### config.mk
export PLATFORM = asap7
export DESIGN_NAME = hold_arbiter
export DESIGN_NICKNAME = d
export VERILOG_FILES = /design/src/rtl/bpu_pkg.sv /design/src/rtl/rr_pick.sv /design/src/rtl/hold_arbiter.sv
export SDC_FILE = /design/constraint.sdc
export NUM_CORES = 1
export LEC_CHECK = 0
export ABC_AREA = 1
export BUFFER_PORTS_ARGS = -buffer_cell BUFx2_ASAP7_75t_R
export CAP_MARGIN = 30
export CORE_ASPECT_RATIO = 0.8
export CORE_MARGIN = 1
export CORE_UTILIZATION = 54
export CORNER = WC
export CTS_CLUSTER_SIZE = 14
export DETAILED_ROUTE_END_ITERATION = 8
export HOLD_SLACK_MARGIN = 2.0
export PLACE_DENSITY = 0.83
export SETUP_SLACK_MARGIN = 15.0
export SYNTH_ARGS = -nofsm -noshare
export SYNTH_HDL_FRONTEND = slang
export SYNTH_SLANG_ARGS = --single-unit
### constraint.sdc
# times in ps, capacitances in fF
create_clock -name clk -period 645 [get_ports clk]
set_input_delay 32.25 -clock clk [delete_from_list [all_inputs] [get_ports clk]]
set_output_delay 32.25 -clock clk [all_outputs]
set_load 2 [all_outputs]
### src/rtl/bpu_pkg.sv
// rtl/bpu_pkg.sv - shared state encoding and default sizes for the hold arbiter
package bpu_pkg;

  typedef enum logic {
    HA_EMPTY = 1'b0,
    HA_FULL  = 1'b1
  } ha_state_e;

  localparam int HA_N_REQ = 4;
  localparam int HA_W     = 8;

endpackage

### src/rtl/rr_pick.sv
// rtl/rr_pick.sv - combinational round-robin winner select starting at rr_ptr
module rr_pick
  import bpu_pkg::*;
#(
  parameter int N_REQ = HA_N_REQ,
  parameter int IW    = $clog2(N_REQ)
) (
  input  logic [N_REQ-1:0] req,
  input  logic [IW-1:0]    rr_ptr,
  output logic [N_REQ-1:0] grant,
  output logic [IW-1:0]    idx,
  output logic             any
);

  int          cand;
  logic [IW-1:0] cand_idx;

  always_comb begin
    grant    = '0;
    idx      = '0;
    any      = 1'b0;
    cand     = 0;
    cand_idx = '0;
    // Scan upward from the pointer, wrapping; the first hit wins.
    for (int k = 0; k < N_REQ; k++) begin
      cand     = (int'(rr_ptr) + k) % N_REQ;
      cand_idx = IW'(cand);
      if (!any && req[cand_idx]) begin
        any             = 1'b1;
        grant[cand_idx] = 1'b1;
        idx             = cand_idx;
      end
    end
  end

endmodule

### src/rtl/hold_arbiter.sv
// rtl/hold_arbiter.sv - N-way round-robin arbiter feeding a single-entry hold slot
module hold_arbiter
  import bpu_pkg::*;
#(
  parameter int N_REQ = HA_N_REQ,
  parameter int W     = HA_W
) (
  input  logic                       clk,
  input  logic                       rst,
  input  logic [N_REQ-1:0]           req_valid,
  input  logic [N_REQ*W-1:0]         req_data,
  output logic [N_REQ-1:0]           req_grant,
  output logic                       out_valid,
  output logic [W-1:0]               out_data,
  output logic [$clog2(N_REQ)-1:0]   out_src,
  input  logic                       out_ack
);

  localparam int IW = $clog2(N_REQ);

  ha_state_e        state_q, state_d;
  logic [W-1:0]     data_q, data_d;
  logic [IW-1:0]    src_q, src_d;
  logic [IW-1:0]    rr_ptr_q, rr_ptr_d;

  logic [N_REQ-1:0] pick_grant;
  logic [IW-1:0]    pick_idx;
  logic             pick_any;
  logic             load;

  rr_pick #(.N_REQ(N_REQ), .IW(IW)) u_rr_pick (
    .req    (req_valid),
    .rr_ptr (rr_ptr_q),
    .grant  (pick_grant),
    .idx    (pick_idx),
    .any    (pick_any)
  );

  // Reset suppresses the grant so nothing is acknowledged to a requester and then dropped.
  assign load      = pick_any && (state_q == HA_EMPTY || out_ack) && !rst;
  assign req_grant = load ? pick_grant : '0;

  assign out_valid = (state_q == HA_FULL);
  assign out_data  = data_q;
  assign out_src   = src_q;

  always_comb begin
    state_d  = state_q;
    data_d   = data_q;
    src_d    = src_q;
    rr_ptr_d = rr_ptr_q;
    if (load) begin
      state_d  = HA_FULL;
      data_d   = req_data[int'(pick_idx)*W +: W];
      src_d    = pick_idx;
      rr_ptr_d = (int'(pick_idx) == N_REQ-1) ? '0 : pick_idx + 1'b1;
    end else if (state_q == HA_FULL && out_ack) begin
      state_d = HA_EMPTY;
    end
  end

  always_ff @(posedge clk) begin
    if (rst) begin
      state_q  <= HA_EMPTY;
      data_q   <= '0;
      src_q    <= '0;
      rr_ptr_q <= '0;
    end else begin
      state_q  <= state_d;
      data_q   <= data_d;
      src_q    <= src_d;
      rr_ptr_q <= rr_ptr_d;
    end
  end

endmodule
-- Yosys cells after proc, flatten, opt, wreduce, memory -nomap -nowiden
Cells that the tools add are included.
- flip-flop bits (word level): 13
- input port bits: 39
- output and inout bits: 15
- logic and storage cells: 70
- add/subtract/negate cells: 4
- order comparisons: 8
- equal/unequal tests: 1
- shifts and indexed selects: 1
- multiplexer cells: 32
- bitwise logic cells: 4
- reduce and logical (&&, ||, !) cells: 16
- operators with widths (cell ; count):
    variable part select 32 x 6 -> 8 bit ; 1
    two-way mux 4 bit ; 5
    two-way mux 1 bit ; 14
    less-than comparator 2 x 3 -> 1 bit, second input constant ; 4
    OR 4 bit ; 3
    logical AND 1 bit ; 10
    two-way mux 2 bit ; 5
    binary-select mux 1 bit (select 2 bit) ; 4
    demux 1 bit (select 2 bit) ; 4
    >= comparator 2 x 1 -> 1 bit, second input constant ; 4
    adder 2 x 1 -> 2 bit, second input constant ; 2
    adder 2 bit, second input constant ; 2
    zero test 1 bit ; 4
    equality test 2 x 1 -> 1 bit, second input constant ; 1
    nonzero test 2 bit ; 1
    logical OR 1 bit ; 1
    NOT 1 bit ; 1

-- Depth between registers and ports, before layout
Gate-level depths: netlist (run 1).
- depth after elaboration: 15
- depth in mapped cells: 14
- gate-level depth less buffers: 13

-- Cells and area by module
A second synthesis (run 1) with hierarchy kept.
- cells, all modules: 204
- area total of the unflattened synthesis: 23.722 um^2
- modules (own cells, without submodules) (module ; instances ; cells each ; area each (um^2) ; sequential area each (um^2)):
    hold_arbiter ; 1 ; 128 ; 14.944 ; 3.791
    rr_pick ; 1 ; 76 ; 8.777 ; 0.000

-- Least setup slack after synthesis (run 1)
Ideal clock, no wire load.
- path kind: register to register
- from: reg rr_ptr_q[0]
- to: reg data_q[2], in the netlist out_data[2]
- setup time: 29.2 ps
- arrival time: 497.0 ps
- data required time: 615.8 ps
- path slack: 118.8 ps
- cell stages (with the launch flop): 12
- buffers on the path: 1
- clock period less this slack: 526.2 ps
- cells stage by stage: DFFHQNx1 > BUFx12f > AND2x2 > OAI21x1 > NAND2x2 > INVx5 > NAND2x1 > OAI21x1 > NOR2x1 > NOR2x1 > OA21x2 > NOR2x2
- longest elaborated chain between the ends: 14
- RTL lines (what ; RTL line ; text):
    from (decl) ; hold_arbiter.sv:24 ; logic [IW-1:0] rr_ptr_q, rr_ptr_d;
    from (signal assigned) ; hold_arbiter.sv:72 ; rr_ptr_q <= rr_ptr_d;
    branches (longest 14 deep; another with adder 2 x 1 -> 2 bit) ; -- ;
    to (signal assigned) ; hold_arbiter.sv:70 ; data_q <= data_d;
    to (decl) ; hold_arbiter.sv:22 ; logic [W-1:0] data_q, data_d;
Parallel ways; which one is timed is not known. The select of a mux whose other input is x is not followed.
A chain may end at the register's enable or synchronous reset.

-- Worst setup path after layout (run 1)
- from: reg rr_ptr_q[0]
- to: out req_grant[3]
- longest elaborated chain between the ends: 15
- RTL lines (what ; RTL line ; text):
    branches (longest 14 deep; another with less-than comparator 2 x 3 -> 1 bit) ; -- ;
    two-way mux 4 bit (*) ; hold_arbiter.sv:41 ; assign req_grant = load ? pick_grant : '0;
    to (decl) ; hold_arbiter.sv:12 ; output logic [N_REQ-1:0] req_grant,
Every way passes the cells marked *. The select of a mux whose other input is x is not followed.

==> summary.md, run 1 <==
The run finished with clean final reports. After detailed placement, the design holds a cell count of 310. No sink is reached through more buffers than the 2 on the longest clock path. For this run, design rule violations remaining after detail routing come to 0. Synthesis instantiated 28 different standard cells from the library.

Summed over all failing endpoints, the final setup total negative slack is 0 ps. Measured along the x axis, the die boundary spans 9.46 µm. The library cell with the largest summed area after synthesis is NAND2x1_ASAP7_75t_R. The count of nets left with antenna violations once routing finished came out at 0. The first detailed-routing pass took 2 iterations.

The power share of the clock group came out at 4.3%. After clock tree synthesis, the clock-pin slew on the worst setup and hold paths is 37 ps. Counting every net in the synthesized netlist gives 258. The number of register bits inferred by synthesis was 13. The most crowded layer after global routing was M2.

The type of element capturing the critical path is an output port. The first global-routing pass estimated 767 µm of wire. Net switching is 54.4% of the power. The global route total overflow is 0, and the final design area excluding fillers is 28.6 µm². The largest net degree at the start of global routing came out at 24. Yosys attributes the largest share of cell area to NAND2x1_ASAP7_75t_R (16%), DFFHQNx1_ASAP7_75t_R (16%), OAI21x1_ASAP7_75t_R (12%), NOR2x1_ASAP7_75t_R (10%), AOI21x1_ASAP7_75t_R (7.8%).

Average cell area after synthesis: 0.110 µm². Cells fill 68.3% of the core in the end. The number of standard-cell rows in the floorplan was 21; the weighted congestion at the end of routability-driven global placement was 0.526. The tools report the H-tree depth as 1. Setup repair after global routing left no endpoint under its margin. The final number of max-transition violations was 0; the post-place instance area was 28.3 µm².

The violation count after the first detailed-routing iteration was 19. After layout, the worst path uses 93.5% of the clock period. After detailed routing, the average wire length per cell comes to 1.45 µm.

For the clock sink count, the log shows 13. The tools report the clock tree root buffer cell as BUFx2_ASAP7_75t_R. In this run, the combinational gates consume 80.7% of the power. The number of cells on the worst reg-to-reg path was 13; the count of yosys warnings during synthesis was 1. Once the floorplan was initialized, standard cells occupied 57.3% of the core. Internal power comes to 0.115 mW. Of all flip-flops after synthesis, the portion carrying an async set or reset was 0%. Flip-flop cell with the highest count after synthesis: DFFHQNx1_ASAP7_75t_R. The tools report the element type at the critical path start as a flip-flop. The floorplan step set the die height to 7.97 µm. Final worst hold slack: 12.5 ps.

The area inside the core boundary is 41.9 µm². In the post-synthesis netlist, the cell with the most instances is NAND2x1_ASAP7_75t_R. The logs give 4.33% for the M4 track demand over resource in global routing and 61 ps for the later-pin clock latency in the skew report.

The net count of the finished layout is 312. For this run, global-route usage on M2 was measured as 17.1%. The repair_antennas step left the layout with diodes totalling 0.

The part of the Yosys area used for sequential elements was 15.8%. The fraction of post-synthesis cell area in the top cell type by area was 16.0%. Wires add up to 456 µm. In this run, CTS created clock tree buffers numbering 3. Compared with the post-synthesis result, the final layout area differs by 19.2%. The run gives 319 nW as the leakage power summed over all cells. The number of global-route vias before repair was 1,878. For the total global-route track usage, the log shows 7.99%.

Maximum vdd ir drop: 3.35 mV. The critical-path maximum fanout was 23. The class of the tightest hold or removal check is in -> reg. Counting instances in the post-synthesis netlist gives the leading cell types as NAND2x1_ASAP7_75t_R (44), NOR2x1_ASAP7_75t_R (28), OAI21x1_ASAP7_75t_R (25).

Detailed routing inserted a total of 1,880 vias. The count of input and output buffers works out to 53. The critical path in this run is classified as reg -> out. The I/O pin count was 54. Registers are responsible for 14.9% of the overall power. The max-slew headroom at the worst pin is 60.8%.

After detailed routing, the number of vias per cell comes to 5.99. Across the routed clock network, the largest skew measured is 3.42 ps. The logs give 24.0 µm² for the combined area of all synthesized cells and 613 ps for the data required time of the worst path. The run gives 0 as the number of hold violations in the final report. Highest achievable clock rate: 1660 MHz. TritonCTS built the clock tree. The power per unit of standard cell area was 8810 nW/µm²; the detailed placement HPWL was 393 µm. STA puts the critical path data arrival time at 571 ps. The number of violations of the max-capacitance limit is 0, and the number of non-filler instances in the completed layout is 314.

Setup slack on the critical path of the routed design comes to 41.6 ps. The fraction of final layout cells sized beyond drive strength 1 was 35.3%. The M3 usage was 15.0%.

The tools report the final total power as 0.252 mW. The tools report the setup slack at placement as 63.8 ps. In this run the power spent charging and discharging nets is 0.137 mW. The logs give 0 for the number of setup violations in the final report and 219 for the cell count after synthesis. The depth of the worst hold-timing path was 2. The smallest clock period supported by the final layout is computed as 603 ps. The slew at the pin closest to its max-slew limit was 125 ps; the die footprint was 75.4 µm².
[per-layer routing]
metal	part of all wire (%)	vias to the layer above	wire length, µm
M1	-	804	-
M3	44	108	201
M5	5.5	0	25
M4	12	30	54
M2	38	938	175
M6	0	0	0
M7	0	-	0
[flip-flops by register name, indices dropped and copies added (netlist names)]
register and flops:
out_data 8, out_src 2, out_valid 1, rr_ptr_q 2
[path summary, 6_finish.rpt]
| path | from | endpoint | slack, ps |
|---|---|---|---|
| max | rr_ptr_q[0] | req_grant[3] | 42 |
| min | rst | out_data[6] | 12 |
| max reg2reg | rr_ptr_q[0] | out_data[2] | 72 |
| min reg2reg | out_src[1] | out_src[1] | 88 |
[worst max-delay path, cell delays in order, from the launching register on]
cell,delay [ps]
DFFHQNx1_ASAP7_75t_R,85
BUFx6f_ASAP7_75t_R,52
INVx4_ASAP7_75t_R,39
NAND2x1_ASAP7_75t_R,39
NAND2x1_ASAP7_75t_R,21
NAND2x1_ASAP7_75t_R,35
AOI21x1_ASAP7_75t_R,34
NAND2x1_ASAP7_75t_R,45
AND2x6_ASAP7_75t_R,66
INVx4_ASAP7_75t_R,27
AOI21x1_ASAP7_75t_R,22
BUFx2_ASAP7_75t_R,34
[logic make-up after synthesis]
kind of cell,count (synthesis),share of synthesized area (%)
AOI/OAI and AO/OA,56,26.1
buffers and inverters,35,10.6
xor gates and xnor gates,2,1.33
and+or+nand+nor,113,46.1
DFF,13,15.8
[final cells by class]
type | count | area (µm²)
timing repair buffer | 57 | 4.26
multi-input combinational | 171 | 17.7
clock buffer | 4 | 0.292
sequential | 13 | 3.79
tap | 42 | 1.22
fill | 261 | 13.3
inverter | 27 | 1.36
[power groups by stage]
| stage | logic (mW) | clock network, mW | registers, mW |
|---|---|---|---|
| floorplan | 0.186 | 0 | 0.0378 |
| global placement | 0.203 | 0 | 0.0384 |
| detailed placement | 0.205 | 0 | 0.0386 |
| CTS | 0.205 | 0.0111 | 0.0377 |
| global route | 0.214 | 0.0118 | 0.0382 |
| finish | 0.204 | 0.0109 | 0.0377 |
[cell usage in the layout (no fill, tap or decap), types with 8 or more instances in the layout]
master	n
DFFHQNx1_ASAP7_75t_R	13
OR3x1_ASAP7_75t_R	8
AOI21x1_ASAP7_75t_R	16
NAND2x1_ASAP7_75t_R	44
NOR2x1_ASAP7_75t_R	28
OAI21x1_ASAP7_75t_R	25
BUFx2_ASAP7_75t_R	58
AO21x1_ASAP7_75t_R	8
AND3x1_ASAP7_75t_R	8
INVx1_ASAP7_75t_R	22
[what timing repair did]
action                     4_1_cts  5_1_grt
setup buffers                    0        0
setup endpoints to repair        0        2
hold buffers                     0        0
resized for setup                0        2
hold endpoints to repair         0        0
Note: power is estimated with default switching activity, not from simulation.
==> run 2, diff against run 1 <==
--- a/config.mk
+++ b/config.mk
@@ -6,16 +6,18 @@
 export NUM_CORES = 1
 export LEC_CHECK = 0
 export ABC_AREA = 1
+export ABC_CLOCK_PERIOD_IN_PS = 645
 export BUFFER_PORTS_ARGS = -buffer_cell BUFx2_ASAP7_75t_R
 export CAP_MARGIN = 30
 export CORE_ASPECT_RATIO = 0.8
 export CORE_MARGIN = 1
-export CORE_UTILIZATION = 54
+export CORE_UTILIZATION = 55
 export CORNER = WC
+export CTS_BUF_LIST = BUFx8_ASAP7_75t_R
 export CTS_CLUSTER_SIZE = 14
 export DETAILED_ROUTE_END_ITERATION = 8
 export HOLD_SLACK_MARGIN = 2.0
-export PLACE_DENSITY = 0.83
+export PLACE_DENSITY = 0.84
 export SETUP_SLACK_MARGIN = 15.0
 export SYNTH_ARGS = -nofsm -noshare
 export SYNTH_HDL_FRONTEND = slang
==> summary.md, run 2 (synthesis gave the netlist of run 1 again) <==
Dividing the detail-routed wire length by the instance count gives 1.55 µm. For the final routed database, the setup TNS stands at 0 ps. In this run the power spent charging and discharging nets is 0.140 mW.

The die height works out to 7.91 µm. The post-place instance area is 28.4 µm², and the highest achievable clock rate is 1660 MHz. The design draws 0.264 mW. TritonCTS built the clock tree. Once the floorplan was initialized, standard cells occupied 57.7% of the core. For the worst flop-to-flop path, the logic depth is 14. The worst setup skew after layout is 1.40 ps, and the total global-route track usage is 8.73%. By startpoint and endpoint, the worst setup path is classified as reg -> out. The tools report the terminus of the critical flop-to-flop path as out_data[2]. At the worst endpoint, the arrival time is 570 ps. For the final antenna-violating net count, the log shows 0. For the worst-skew pair, the clock arrives at the later sink with an insertion delay of 61 ps. By instance count, the cell type seen most on the critical path is NAND2x2_ASAP7_75t_R. Number of global-route vias before repair: 1,944.

The tools report the final number of max-transition violations as 0. The maximum vdd ir drop was 3.13 mV; the number of setup violations in the final report was 0. At the placement stage, the worst setup path has a slack of 77.7 ps.

The clock passes through at most 2 buffers. For the clock sink count, the log shows 13. The standard cell with the maximum stage delay on the critical path is DFFHQNx1_ASAP7_75t_R. The largest net degree at the start of global routing was 24; the quantity of hold-fixing buffers added after cts was 0. The post-route DRC violation count came out at 0.

The total internal power is 0.124 mW. Element type at the critical path start: a flip-flop. The run gives 3 as the clock buffer count from CTS. The finished cells cover 29.0 µm².

The tools report the number of hold violations in the final report as 0. The worst setup path is captured at an output port. Violation count after the first detailed-routing iteration: 39. The post-CTS setup buffer count was 0; the period utilization was 93.3%. The startpoint identified for the worst register-to-register timing path is rr_ptr_q[0]. The clock tree root buffer cell was BUFx8_ASAP7_75t_R. The die covers 74.3 µm². Clock-pin slew was measured on the worst setup and hold paths at 18 ps.

The final layout contains routed wiring with a total length of 488 µm. For this run, the slowest stage of the critical path takes 79 ps. 0 antenna diodes ended up in the layout. The number of gates resized after cts is 0, and the flip-flop count of the largest register after layout is 8. The fraction of final layout cells sized beyond drive strength 1 is 35.2%, and the count of input and output buffers is 53.

The worst setup slack after layout is 42.9 ps, and the number of vias in the routed layout is 1,955. The final-stage net count was 313; the combinational power share was 78.2%. The area inside the core boundary is 41.6 µm².

For the detailed placement HPWL, the log shows 413 µm. The run finished with clean final reports. The worst path needs 602 ps of the cycle, external delays included. The worst pin sits at a relative slew slack of 58.8%. In this run the core area contains 21 standard-cell rows. The post-synthesis to final-layout area growth is 20.4%, and the I/O pin count is 54. For the pin with the worst max-slew slack, the measured transition is 132 ps. In this run the static leakage power is 325 nW.

The first global-routing pass estimated 827 µm of wire. The minimum setup slack among reg-to-reg paths was 75 ps; the critical-path maximum fanout was 23. The H-tree depth came out at 1. Setup repair after global routing left no endpoint under its margin.

Power spread over the standard cell area amounts to 9110 nW/µm². For the number of detailed-route iterations in the first pass, the log shows 4. Tracing the worst setup path back leads to its startpoint at rr_ptr_q[0]. Most common cell after layout, fill and taps aside: BUFx2_ASAP7_75t_R.

The die is 9.39 µm wide. Class of the tightest hold or removal check: in -> reg. Routability-driven placement finished with a final weighted congestion of 0.517.

For this run the aggregate overflow at the end of global routing stands at 0. The most critical setup path has its endpoint at req_grant[3]. The clock network burns 7.3% of the power.

Across the run, the number of max-cap violations was 0. The data required time of the worst path came out at 613 ps. The proportion of power drawn by flip-flops and latches was 14.5%. The vias per cell is 6.21, and the net switching share of the total power is 52.9%. The critical path goes through BUFx6f > INVx3 > NAND2x1 > NAND2x2 > NAND2x2 > NAND2x2 > INVx2 > NAND2x1 > AND2x4 > INVx4 > AOI21x1 > BUFx2. Leaving out fill and tap cells, the most frequent cells in the layout are BUFx2_ASAP7_75t_R (55), NAND2x1_ASAP7_75t_R (44), NOR2x1_ASAP7_75t_R (28).
## run 2: changes by cell type in the layout (fill, tap and decap cells not counted)
cell / previous run / this run
BUFx2_ASAP7_75t_R: 58 / 55
INVx4_ASAP7_75t_R: 2 / 1
INVx3_ASAP7_75t_R: 0 / 1
AND2x6_ASAP7_75t_R: 1 / 0
AND2x4_ASAP7_75t_R: 4 / 5
INVx1_ASAP7_75t_R: 22 / 23
BUFx8_ASAP7_75t_R: 0 / 3
## run 2: metrics by stage
stage / hold slack, ps / instances / util [%]
floorplan: 61.8 / 219 / -
global placement: 82.3 / 311 / 68.2
detailed placement: 83.7 / 311 / 68.2
CTS: 17.2 / 315 / 69.5
global route: 19.0 / 315 / 69.5
finish: 18.5 / 315 / 69.5
## run 2: final cells by class
| type | instances | area (µm²) |
|---|---|---|
| tap | 42 | 1.22 |
| clock inverter | 1 | 0.0437 |
| multi-input combinational | 171 | 17.7 |
| sequential | 13 | 3.79 |
| timing repair buffer | 58 | 4.33 |
| inverter | 27 | 1.34 |
| fill | 220 | 12.7 |
| clock buffer | 3 | 0.525 |
## run 2: worst max-delay path: cells and delay by family (launching register included)
family	cells	cell delay, ps
AO/OA/AOI/OAI	1	25
AND/OR/NAND/NOR	6	218
buffers and inverters	5	179
flip-flops	1	79
## run 2: power groups by stage
stage | Clock (mW) | Sequential, mW | Combinational [mW]
floorplan | 0 | 0.0378 | 0.186
global placement | 0 | 0.0389 | 0.205
detailed placement | 0 | 0.0389 | 0.206
CTS | 0.0192 | 0.0384 | 0.207
global route | 0.0198 | 0.0387 | 0.217
finish | 0.0192 | 0.0384 | 0.206
## run 2: worst min path at each step
| stage | cells past startpoint | to | start |
|---|---|---|---|
| detailed placement | 2 | out_data[5] | rst |
| CTS | 2 | out_data[6] | rst |
| finish | 2 | out_data[5] | rst |
| global placement | 2 | rr_ptr_q[1] | rst |
| global route | 2 | out_data[6] | rst |
| floorplan | 2 | out_valid | out_ack |
## run 2: routing by layer
layer  vias to the layer above  wire length [µm]  GRT usage, %
M7                           -                 0             0
M6                           0                 0             0
M5                           0                24          2.98
M4                          31                52          3.59
M3                         137               220          17.7
M2                         981               190          18.3
M1                         806                 -             -
==> run 3, diff against run 2 <==
--- a/config.mk
+++ b/config.mk
@@ -7,17 +7,18 @@
 export LEC_CHECK = 0
 export ABC_AREA = 1
 export ABC_CLOCK_PERIOD_IN_PS = 645
-export BUFFER_PORTS_ARGS = -buffer_cell BUFx2_ASAP7_75t_R
+export BUFFER_PORTS_ARGS = -buffer_cell BUFx4_ASAP7_75t_R
 export CAP_MARGIN = 30
 export CORE_ASPECT_RATIO = 0.8
 export CORE_MARGIN = 1
-export CORE_UTILIZATION = 55
+export CORE_UTILIZATION = 42
 export CORNER = WC
 export CTS_BUF_LIST = BUFx8_ASAP7_75t_R
 export CTS_CLUSTER_SIZE = 14
 export DETAILED_ROUTE_END_ITERATION = 8
+export GPL_ROUTABILITY_DRIVEN = 0
 export HOLD_SLACK_MARGIN = 2.0
-export PLACE_DENSITY = 0.84
+export PLACE_DENSITY = 0.68
 export SETUP_SLACK_MARGIN = 15.0
 export SYNTH_ARGS = -nofsm -noshare
 export SYNTH_HDL_FRONTEND = slang
==> summary.md, run 3 (synthesis gave the netlist of run 1 again) <==
The depth of the worst hold-timing path is 2, and the arrival time of data at the critical path endpoint is 569 ps. Critical-path maximum fanout: 18. Power spread over the standard cell area amounts to 8740 nW/µm².

The largest individual stage delay along the critical path comes from the cell DFFHQNx2_ASAP7_75t_R. In the global route stage, overall resource usage came out at 6.72%. Setup violations remaining at the end of the flow were counted as 0.

The routed design has 484 µm of wire. The amount of wire on M4 after detailed routing is 56 µm, and the sum of buffers and inverters on the critical path is 4. The period utilization works out to 93.2%.

The top cell types in the final layout, fill and taps aside, are BUFx4_ASAP7_75t_R (53), NAND2x1_ASAP7_75t_R (44), NOR2x1_ASAP7_75t_R (28). The maximum vdd ir drop was 2.54 mV. On the critical path the largest part of the delay comes from simple AND/OR/NAND/NOR gates. After the flow finishes, the layout carries non-filler instances totaling 325.

Clock-pin slew was measured on the worst setup and hold paths at 18 ps. The quantity of hold-fixing buffers added after cts was 0; the wire length of the first global-routing pass was 800 µm. The number of inserted diodes is 0.

Between clock sinks in the finished design, the worst skew comes to 1.07 ps. The uppermost layer routed was M5. STA classifies the critical path endpoint as an output port. The post-route netlist has 36.5% of its cells at a drive strength greater than 1.

For the wire length on M2, the log shows 214 µm. The register with the most flip-flops in the layout has 8 of them. The tools report the final-stage net count as 317.

Leaving out fill and tap cells, the most frequent cell in the layout is BUFx4_ASAP7_75t_R. Die height: 8.77 µm. The maximum clock insertion buffer count was 2. The root buffer cell chosen for the clock tree is BUFx8_ASAP7_75t_R.

The initial utilization of the core area, before any placement, comes to 44.0%. The run gives 65.5% as the max-slew headroom at the worst pin. At the worst endpoint, the required time is 613 ps. The global route total overflow came out at 0.

The reg-to-reg critical path startpoint is rr_ptr_q[0]. Final antenna-violating net count: 0. The number of violations of the max-capacitance limit was 0; the number of hold violations in the final report was 0. The area growth from synthesis to layout is 29.4%.

After detailed routing, the average wire length per cell comes to 1.49 µm. The run gives 17.7 µm² as the area occupied by multi-input gates. Clock latency on the worst-skew pair, taken at its later pin, is 60 ps. 54 I/O pins were placed. The start point of the critical path is rr_ptr_q[0]. Before antenna repair, the detailed router went through 2 iterations. The slew at the pin closest to its max-slew limit was 110 ps; the post-route DRC violation count was 0. For the final number of max-transition violations, the log shows 0. TritonCTS built the clock tree. The count of filler cells inserted in the layout came out at 334. The area inside the core boundary came out at 54.6 µm². The element type at the critical path start was a flip-flop.

The highest achievable clock rate was 1660 MHz. The critical path goes through INVx4 > NAND2x1 > NAND2x2 > NAND2x2 > NAND2x2 > INVx2 > NAND2x1 > AND2x6 > INVx4 > AOI21x1 > BUFx4. The largest net degree at the start of global routing came out at 19. The class of the tightest hold or removal check is in -> reg.

The detailed placement HPWL is 419 µm. The die covers 91.7 µm². The depth of the critical timing path with buffers and inverters included works out to 11.

Measured along the x axis, the die boundary spans 10.5 µm. Classification of the worst setup path: reg -> out. The wire length on M3 is 185 µm, and the number of cells on the worst reg-to-reg path is 13. Using the TritonRoute via totals, the vias-per-cell ratio works out to 5.85. The run gives 24 as the number of standard-cell rows in the floorplan.

Across the whole layout, storage elements account for 3.81 µm². In this run the static leakage power is 381 nW. The H-tree depth was 1; the shortest period the worst path allows was 601 ps. The tree built by TritonCTS fans out to 13 sinks. The flow ran to the end, and the final reports show no timing, DRC or antenna violations. The count of input and output buffers is 53.

The violation count after the first detailed-routing iteration was 19. Setup repair after global routing left no endpoint under its margin. For the number of global-route vias before repair, the log shows 1,856. In this design, the critical path's most frequently occurring cell is NAND2x2_ASAP7_75t_R. For this run, the slowest stage of the critical path takes 127 ps. For the final routed database, the setup TNS stands at 0 ps. The startpoint identified for the worst hold timing path is rst. TritonCTS created 3 clock buffers. The number of placed instances, taps included is 319. The number of vias in the routed layout came out at 1,901.
run 3: changes by cell type in the layout (fill, tap and decap cells not counted):
| cell | change |
|---|---|
| AND2x4_ASAP7_75t_R | -1 |
| AND2x6_ASAP7_75t_R | +1 |
| BUFx2_ASAP7_75t_R | -50 |
| BUFx4_ASAP7_75t_R | +53 |
| BUFx6f_ASAP7_75t_R | +1 |
| DFFHQNx1_ASAP7_75t_R | -1 |
| DFFHQNx2_ASAP7_75t_R | +1 |
| INVx3_ASAP7_75t_R | -1 |
| INVx4_ASAP7_75t_R | +1 |
run 3: report_power, final:
group          internal [mW]  switching (mW)
logic                 0.0873           0.127
registers             0.0329         0.00565
clock network         0.0126         0.00626
total                  0.133           0.139
run 3: what timing repair did:
item / in CTS / in global routing
setup endpoints to repair: 3 / 2
resized for setup: 1 / 2
setup buffers: 0 / 2
run 3: per-layer routing:
metal  global-route usage (%)  up-vias
M1                          -      814
M2                       16.3      943
M3                       10.3      117
M4                       3.83       27
M5                       2.78        0
M6                          0        0
M7                          0        -
run 3: worst paths after layout:
kind	endpoint	slack (ps)
worst max-delay path	req_grant[3]	44
worst min-delay path	out_data[6]	12
worst max register to register	out_data[2]	74
worst min register to register	out_src[1]	87
run 3: final cells by class:
class	instances	area share [%]
Multi-Input combinational cell	171	57.0
Timing Repair Buffer	62	20.1
Sequential cell	13	12.2
Tap cell	48	4.50
Inverter	27	4.36
Clock buffer	3	1.69
Clock inverter	1	0.141
run 3: metrics by stage:
step	total power [mW]	instance area (µm²)	util (%)	hold slack, ps	setup WS (ps)
after global placement	0.254	30.3	55.6	78.0	26.8
after floorplan	0.224	24.0	-	61.8	119
after detailed placement	0.254	30.3	55.6	77.9	26.9
final	0.272	31.1	57.0	12.3	43.9
after CTS	0.273	30.9	56.6	11.4	18.5
after global routing	0.285	31.1	57.0	13.3	23.8
